**src/rtl/uart_pkg.sv**
```systemverilog
// -----------------------------------------------------------------------------
// uart_pkg
// Shared definitions for the UART transmitter and receiver.
//   uart_state_e    : frame state encoding (IDLE=0, START=1, DATA=2,
//                     PARITY=3, STOP=4); PARITY is only reached when the
//                     transmitter is built with UART_TX_PARITY_EN.
//   BIT_CLK_DEFAULT : default number of clk cycles per serial bit.
//   even_parity()   : XOR of the 8 data bits (parity bit for even parity).
// -----------------------------------------------------------------------------
package uart_pkg;

   typedef enum logic [2:0] {
      ST_IDLE   = 3'd0,
      ST_START  = 3'd1,
      ST_DATA   = 3'd2,
      ST_PARITY = 3'd3,
      ST_STOP   = 3'd4
   } uart_state_e;

   localparam int BIT_CLK_DEFAULT = 87;

   function automatic logic even_parity(input logic [7:0] d);
      return ^d;
   endfunction

endpackage

```
**src/rtl/uart_bit_timer.sv**
```systemverilog
// -----------------------------------------------------------------------------
// uart_bit_timer
// Bit-period counter. Counts 0..BIT_CLK-1 while enabled and wraps to 0 after
// the last count, so each bit period is exactly BIT_CLK cycles.
//   clk      : clock, rising edge
//   reset    : asynchronous, active-high; forces count to 0
//   clear    : synchronous clear, overrides enable
//   enable   : count this cycle
//   bit_done : high while enabled and count == BIT_CLK-1 (last cycle of a bit)
// -----------------------------------------------------------------------------
module uart_bit_timer #(
   parameter int BIT_CLK = 87
) (
   input  logic clk,
   input  logic reset,
   input  logic clear,
   input  logic enable,
   output logic bit_done
);

   localparam logic [7:0] LAST = 8'(BIT_CLK - 1);

   logic [7:0] count;

   assign bit_done = enable && (count == LAST);

   always_ff @(posedge clk or posedge reset) begin
      if (reset) begin
         count <= 8'd0;
      end else if (clear) begin
         count <= 8'd0;
      end else if (enable) begin
         // Wrapping here is what clears the count on every state change,
         // because the FSM only changes state on bit_done.
         if (bit_done) begin
            count <= 8'd0;
         end else begin
            count <= count + 8'd1;
         end
      end
   end

endmodule

```
**src/rtl/uart_tx.sv**
```systemverilog
// -----------------------------------------------------------------------------
// uart_tx
// 8-bit UART transmitter with cts flow control: start bit, 8 data bits LSB
// first, optional even parity bit, one stop bit. Each bit lasts BIT_CLK clks.
//
// Build option: define UART_TX_PARITY_EN to insert an even-parity bit between
// the data bits and the stop bit (11-bit frame). Without it the frame is
// 10 bits and no parity logic exists.
//
// Ports
//   clk       : clock, rising edge
//   reset     : asynchronous, active-high reset; line goes high at once
//   txdata    : byte to send, captured only on the handshake
//   tx_valid  : txdata is valid
//   tx_ready  : transmitter accepts a byte this cycle
//   cts       : clear-to-send from the far end; only looked at in IDLE
//   txd       : serial line (registered), idle high
//   busy      : high while a frame is in flight (state != IDLE)
//   state_dbg : current FSM state (uart_state_e encoding)
//
// Handshake: a byte is transferred on a rising edge where tx_valid and
// tx_ready are both high. tx_ready = (state==IDLE) && cts and is forced low
// while reset is asserted; tx_valid may come and go freely and txdata is
// ignored on every other cycle. The frame's start bit appears on txd in the
// cycle right after the handshake cycle.
// -----------------------------------------------------------------------------
module uart_tx
   import uart_pkg::*;
#(
   parameter int BIT_CLK = BIT_CLK_DEFAULT
) (
   input  logic       clk,
   input  logic       reset,
   input  logic [7:0] txdata,
   input  logic       tx_valid,
   output logic       tx_ready,
   input  logic       cts,
   output logic       txd,
   output logic       busy,
   output logic [2:0] state_dbg
);

   uart_state_e state;
   logic [7:0]  data;
   logic [2:0]  index;
   logic        bit_done;
   logic        timer_clear;
   logic        timer_enable;

   // cts is only meaningful in IDLE; once a frame starts it runs to the end.
   assign tx_ready  = (state == ST_IDLE) && cts && !reset;
   assign state_dbg = state;

   // The timer idles at 0 in IDLE so START gets a full bit period.
   assign timer_clear  = (state == ST_IDLE);
   assign timer_enable = (state != ST_IDLE);

   uart_bit_timer #(
      .BIT_CLK (BIT_CLK)
   ) u_bit_timer (
      .clk      (clk),
      .reset    (reset),
      .clear    (timer_clear),
      .enable   (timer_enable),
      .bit_done (bit_done)
   );

   // txd and busy are set together with the state they belong to, so they
   // are registered and change on the same edge as the state.
   always_ff @(posedge clk or posedge reset) begin
      if (reset) begin
         state <= ST_IDLE;
         txd   <= 1'b1;
         busy  <= 1'b0;
         data  <= 8'd0;
         index <= 3'd0;
      end else begin
         case (state)
            ST_IDLE: begin
               if (tx_valid && tx_ready) begin
                  data  <= txdata;
                  index <= 3'd0;
                  state <= ST_START;
                  txd   <= 1'b0;
                  busy  <= 1'b1;
               end
            end

            ST_START: begin
               if (bit_done) begin
                  state <= ST_DATA;
                  txd   <= data[0];
               end
            end

            ST_DATA: begin
               if (bit_done) begin
                  if (index == 3'd7) begin
                     index <= 3'd0;
`ifdef UART_TX_PARITY_EN
                     state <= ST_PARITY;
                     txd   <= even_parity(data);
`else
                     state <= ST_STOP;
                     txd   <= 1'b1;
`endif
                  end else begin
                     index <= index + 3'd1;
                     txd   <= data[index + 3'd1];
                  end
               end
            end

`ifdef UART_TX_PARITY_EN
            ST_PARITY: begin
               if (bit_done) begin
                  state <= ST_STOP;
                  txd   <= 1'b1;
               end
            end
`endif

            ST_STOP: begin
               if (bit_done) begin
                  state <= ST_IDLE;
                  txd   <= 1'b1;
                  busy  <= 1'b0;
               end
            end

            default: begin
               state <= ST_IDLE;
               txd   <= 1'b1;
               busy  <= 1'b0;
            end
         endcase
      end
   end

endmodule

```
**config.mk**
```make
export PLATFORM = ihp-sg13g2
export DESIGN_NAME = uart_tx
export DESIGN_NICKNAME = d
export VERILOG_FILES = /design/src/rtl/uart_pkg.sv /design/src/rtl/uart_bit_timer.sv /design/src/rtl/uart_tx.sv
export SDC_FILE = /design/constraint.sdc
export NUM_CORES = 1
export LEC_CHECK = 0
export BUFFER_PORTS_ARGS = -buffer_cell sg13g2_buf_1
export CORE_AREA = 30 30 93 96
export DETAILED_ROUTE_END_ITERATION = 10
export DIE_AREA = 0 0 123 126
export PLACE_DENSITY = 0.87
export SLEW_MARGIN = 15
export SYNTH_ARGS = -nofsm -noshare
export SYNTH_HDL_FRONTEND = slang
export SYNTH_SLANG_ARGS = --single-unit
```
**constraint.sdc**
```tcl
create_clock -name clk -period 2.05 [get_ports clk]
set_input_delay 0.3075 -clock clk [delete_from_list [all_inputs] [get_ports clk]]
set_output_delay 0.3075 -clock clk [all_outputs]
set_load 0.03 [all_outputs]
```
**Word level (Yosys, flattened, before mapping)**

Cells that the tools add are included.

- $add $sub $neg: 2
- $lt $le $gt $ge: 1
- Eq/ne operators: 10
- Muxes and demuxes: 24
- Bitwise gates (word level): 1
- Reduce and logical (&&, ||, !) cells: 15

Operator list:

| operator | count |
|---|---|
| 2-to-1 mux 3 bit | 8 |
| 2-to-1 mux 8 bit | 3 |
| case mux 3 bit (4 select lines) | 1 |
| adder 8 x 1 -> 8 bit (second input constant) | 1 |
| equality test 8 x 7 -> 1 bit (second input constant) | 1 |
| 2-to-1 mux 1 bit | 8 |
| != test 2 bit (second input constant) | 4 |
| equality test 3 bit (second input constant) | 2 |
| case mux 3 bit (2 select lines) | 1 |
| AND reduction 3 bit | 2 |
| AND reduction 5 bit | 1 |
| logical AND 1 bit | 4 |
| less-than comparator 3 x 4 -> 1 bit (second input constant) | 1 |
| case mux 1 bit (4 select lines) | 1 |
| AND reduction 4 bit | 1 |
| nonzero test 2 bit | 2 |
| adder 3 x 1 -> 3 bit (second input constant) | 1 |
| binary-select mux 1 bit (select 3 bit) | 1 |
| equality test 3 x 1 -> 1 bit (second input constant) | 1 |
| equality test 3 x 2 -> 1 bit (second input constant) | 1 |
| logical NOT 3 bit | 1 |
| case mux 1 bit (3 select lines) | 1 |
| nonzero test 3 bit | 1 |
| != test 2 x 1 -> 1 bit (second input constant) | 1 |
| other kinds (4) | 4 |

- Flip-flop bits (word level): 24
- Bits of input ports: 12

**Longest topological paths before layout**

- Word-level depth: 6
- Mapped depth: 6
- Depth with buffers taken out: 5

**Modules after synthesis**

From an unflattened synthesis, not the netlist that was laid out.

- Cell total of the unflattened synthesis: 131
- Area, all modules: 2420.4 um^2

Modules (own cells, without submodules):

| module | times used | cells each | area an instance (um^2) |
|---|---|---|---|
| uart_tx | 1 | 85 | 1649.3 |
| uart_bit_timer | 1 | 46 | 771.1 |

**Least setup slack after synthesis**

No wires, ideal clock.

- Kind: input-to-output
- Start: input reset
- End: output tx_ready
- Data arrival time: 0.980 ns
- Required time: 1.742 ns
- Path slack: 0.762 ns
- Stages: 2
- Path buffers: 0
- Path through: inv_1 and3_1

- Word-level cells in the longest chain between the ends: 2

Ends and longest elaborated chain:

| item | line | RTL |
|---|---|---|
| start, declared | uart_tx.sv:33 | `input logic reset,` |
| logical NOT 1 bit (no line) | -- |  |
| logical AND 1 bit | uart_tx.sv:51 | `assign tx_ready = (state == ST_IDLE) && cts && !reset;` |
| end, declared | uart_tx.sv:36 | `output logic tx_ready,` |

No other way between the ends.

**Final worst setup path**

- Start: register state[2] (netlist: state_dbg[2])
- End: output tx_ready

- Word-level cells in the longest chain between the ends: 3

Ends and longest elaborated chain:

| item | line | RTL |
|---|---|---|
| start, declared | uart_tx.sv:43 | `uart_state_e state;` |
| start signal, assigned | uart_tx.sv:72 | `state <= ST_IDLE;` |
| start signal, assigned | uart_tx.sv:83 | `state <= ST_START;` |
| start signal, assigned | uart_tx.sv:91 | `state <= ST_DATA;` |
| logical NOT 3 bit | uart_tx.sv:51 |  |
| logical AND 1 bit (2 in series) | uart_tx.sv:51 |  |

No other way between the ends.

==> summary.txt <==
Critical path
  • Kind of critical path: reg2out
  • Critical R2R Launch: u_bit_timer.count[4]
  • CP arrival: between 1000 and 1500 ps
  • Required time worst endpoint: between 1500 and 2000 ps
  • Crit. End Element: output pin
  • FF-to-FF setup slack: roughly 800 ps
  • Worst r2r path cells: 5
  • Startpoint types: flop
  • Crit-path slowest cell: dfrbpq_1
  • Max incr delay on CP: between 200 and 300 ps
  • Setup crit end: tx_ready
  • CP Launch Point: state_dbg[2]
  • Worst R2R End: txd
  • Crit path max fanout: 8
  • Crit-path cells: nor3_2 > and3_1 > buf_1

Clocking
  • H-tree depth: 2
  • Clock buffer depth: 2
  • Clk slew on worst S/H paths: 70 ps
  • Root Buffer: buf_2
  • CTS Sinks: 24
  • CTS tree: done
  • Num CTS Buffers: 5
  • Clock Latency Late Sink: 200 ps
  • Post-CTS sizing: 0
  • CTS Hold Bufs: 0
  • Postcts setup bufs: 0

Final layout
  • Finished Layout Cells: 149
  • Nets: ~160
  • Diode count: 0
  • Most frequent cells in the layout: 24 x dfrbpq_1, 23 x buf_1, 13 x nor2_1
  • Area of all placed cells without fillers: around 2400 µm²
  • Area grow syn2layout: 6.25%
  • Commonest non-fill, non-tap cell in the layout: dfrbpq_1
  • Share of layout cells above drive strength 1: 0.101

Route
  • DRC: 0
  • WL/cell: about 25 µm
  • Metal4 WL: 115 µm
  • Via count: between 900 and 1k
  • Post-Route WL: 3670 µm
  • ANT nets after route: 0
  • Via density: 6.18
  • Metal3 routed wirelength: between 1500 and 2000 µm
  • DRT Metal2 WL: around 1800 µm
  • Drt first pass iters: 4
  • 1st-iter DRT viols: between 50 and 60

Floorplan
  • Die area: about 15000 µm²
  • Die height: roughly 130 µm
  • Initial core utilization: 0.565
  • Boundary pin count: 18
  • Core region area: ~4000 µm²
  • Die Wd: ~120 µm
  • Tap cells: 0
  • Row cnt: 17

Synthesis
  • Mux contribution to synthesized area: 0.0801
  • Main combinational cell family by area after synthesis: simple AND/OR/NAND/NOR gates
  • Syn avg cell area: 18.1 µm²
  • Seq cells post-synth: 24
  • Area share of xor/xnor cells in the synthesized design: 0.0449
  • Cells after Synth: 125
  • Simple-gate portion of the synthesized area: 0.225
  • Syn_nets: about 140
  • YS warnings: 1
  • Syn Std Cell Area: 2260 µm²
  • Seq/Total Area, Yosys: 0.519
  • Post-synthesis compound-gate area fraction: 0.0801
  • Netlist cell types: 30

Power and ir drop
  • Leakage power: roughly 110 nW
  • Pwr Total: about 1.2 mW
  • Max VDD drop: roughly 2.9 mV
  • Internal: a little under 1 mW
  • Net switching power: approximately 0.23 mW
  • Combinational Power Share: 0.167
  • Pwr Density: 497 nW/µm²
  • Clk pwr share: 0.115
  • Register share of total power: 0.718
  • Switching power share of the total: 0.196

Placed design
  • PortBufs: 17
  • Inst Count DP: roughly 140
  • GP Congestion: 0.510
  • Final HPWL DP: roughly 2900 µm
  • Placed inst area: 2360 µm²

GRT
  • Largest net degree at the start of global routing: 9
  • Total gr overflow: 0
  • Antenna violations before repair: 0
  • Vias in the first global route: 929
  • Total GRT Usage: 0.0336
  • First-pass GRT wire length: between 5000 and 6000 µm

Timing
  • Final setup fails: 0
  • Final hold violations: 0
  • Post-route minimum period: around 1300 ps
  • Slew Limit Fails: 0
  • Slew headroom: 0.821
  • Max-fanout violation count: 0
  • Fin Setup TNS: 0 ps
  • Max frequency: 0.760 GHz
  • Period utilization: 0.642
  • Clk_skew: around 8.5 ps
  • RSZ-0062 raised after global routing: no
  • Least-Margin Pin Slew: 448 ps
  • Worst hold slack: between 200 and 300 ps

Outcome
  • Status: finished clean

Hold path
  • Hold Crit Class: in2reg

Job
  • Max Cap Viol: 0
## critical path, delay by kind of cell (launching register included)
family                 cells  cell delay (ps)
AND/OR/NAND/NOR            2              390
flip-flops                 1              260
buffers and inverters      1              160
## worst min-delay path by stage
stage,slack (ps),startpoint,end,depth (start not counted)
2_1_floorplan,290,u_bit_timer.count[0],u_bit_timer.count[0],1
3_3_place_gp,310,busy,busy,2
3_5_place_dp,310,data[7],data[7],1
4_1_cts,270,txdata[4],data[4],2
5_1_grt,250,txdata[4],data[4],2
6_report,290,txdata[4],data[4],2
## cell type report
class,instances,area (µm²)
Clock buffer,5,45.4
Sequential cell,24,1180
Multi-Input combinational cell,89,974
Fill cell,216,1600
Inverter,8,43.5
Timing Repair Buffer,23,167
## cell usage after synthesis
library cell	instances	share of area
xor2_1	4	0.026
nor2_1	13	0.042
mux2_1	10	0.080
a21oi_2	1	0.0064
nand3_1	4	0.016
o21ai_1	9	0.036
buf_4	1	0.0064
dfrbpq_1	24	0.52
inv_1	8	0.019
nor2_2	1	0.0048
nand3b_1	2	0.011
and2_1	1	0.0040
a21oi_1	4	0.016
a22oi_1	2	0.0096
nand2_1	7	0.022
xnor2_1	3	0.019
nand4_1	2	0.0096
nor3_1	3	0.012
buf_2	1	0.0040
nor2b_1	6	0.024
a221oi_1	1	0.0064
nor3_2	2	0.014
or2_2	1	0.0048
and4_2	1	0.0072
nor4_1	1	0.0048
nand2b_1	5	0.020
and3_1	1	0.0056
a21o_1	1	0.0056
nor2b_2	4	0.022
buf_8	2	0.021
## stage by stage
stage	setup slack, ps	utilization
after global placement	851	0.589
after detailed placement	776	0.589
after CTS	714	0.600
after global routing	659	0.600
after floorplan	762	-
final	734	0.600
## flip-flops by register name, summed over array words and instances, names as in the netlist
register / flops
data: 8
u_bit_timer.count: 8
index: 3
state_dbg: 3
busy: 1
txd: 1
## power groups by stage
stage	clock network (mW)	logic, mW	registers [mW]
final	0.138	0.199	0.858
after global routing	0.160	0.218	0.869
after CTS	0.146	0.201	0.859
after detailed placement	0	0.198	0.873
after global placement	0	0.192	0.867
after floorplan	0	0.164	0.855
## logic make-up (layout without fill, tap and decap cells)
logic type / count (synthesis) / after routing
and+or+nand+nor: 54 / 54
DFF: 24 / 24
AOI/OAI and AO/OA: 18 / 18
buffers and inverters: 12 / 36
muxes: 10 / 10
xor gates and xnor gates: 7 / 7
## layer usage
layer / part of all wire / track usage
Metal4: 0.031 / 0.00149
Metal3: 0.48 / 0.0540
Metal2: 0.49 / 0.0825
Metal5: 0 / 0
Power figures use the tool's default switching activity.
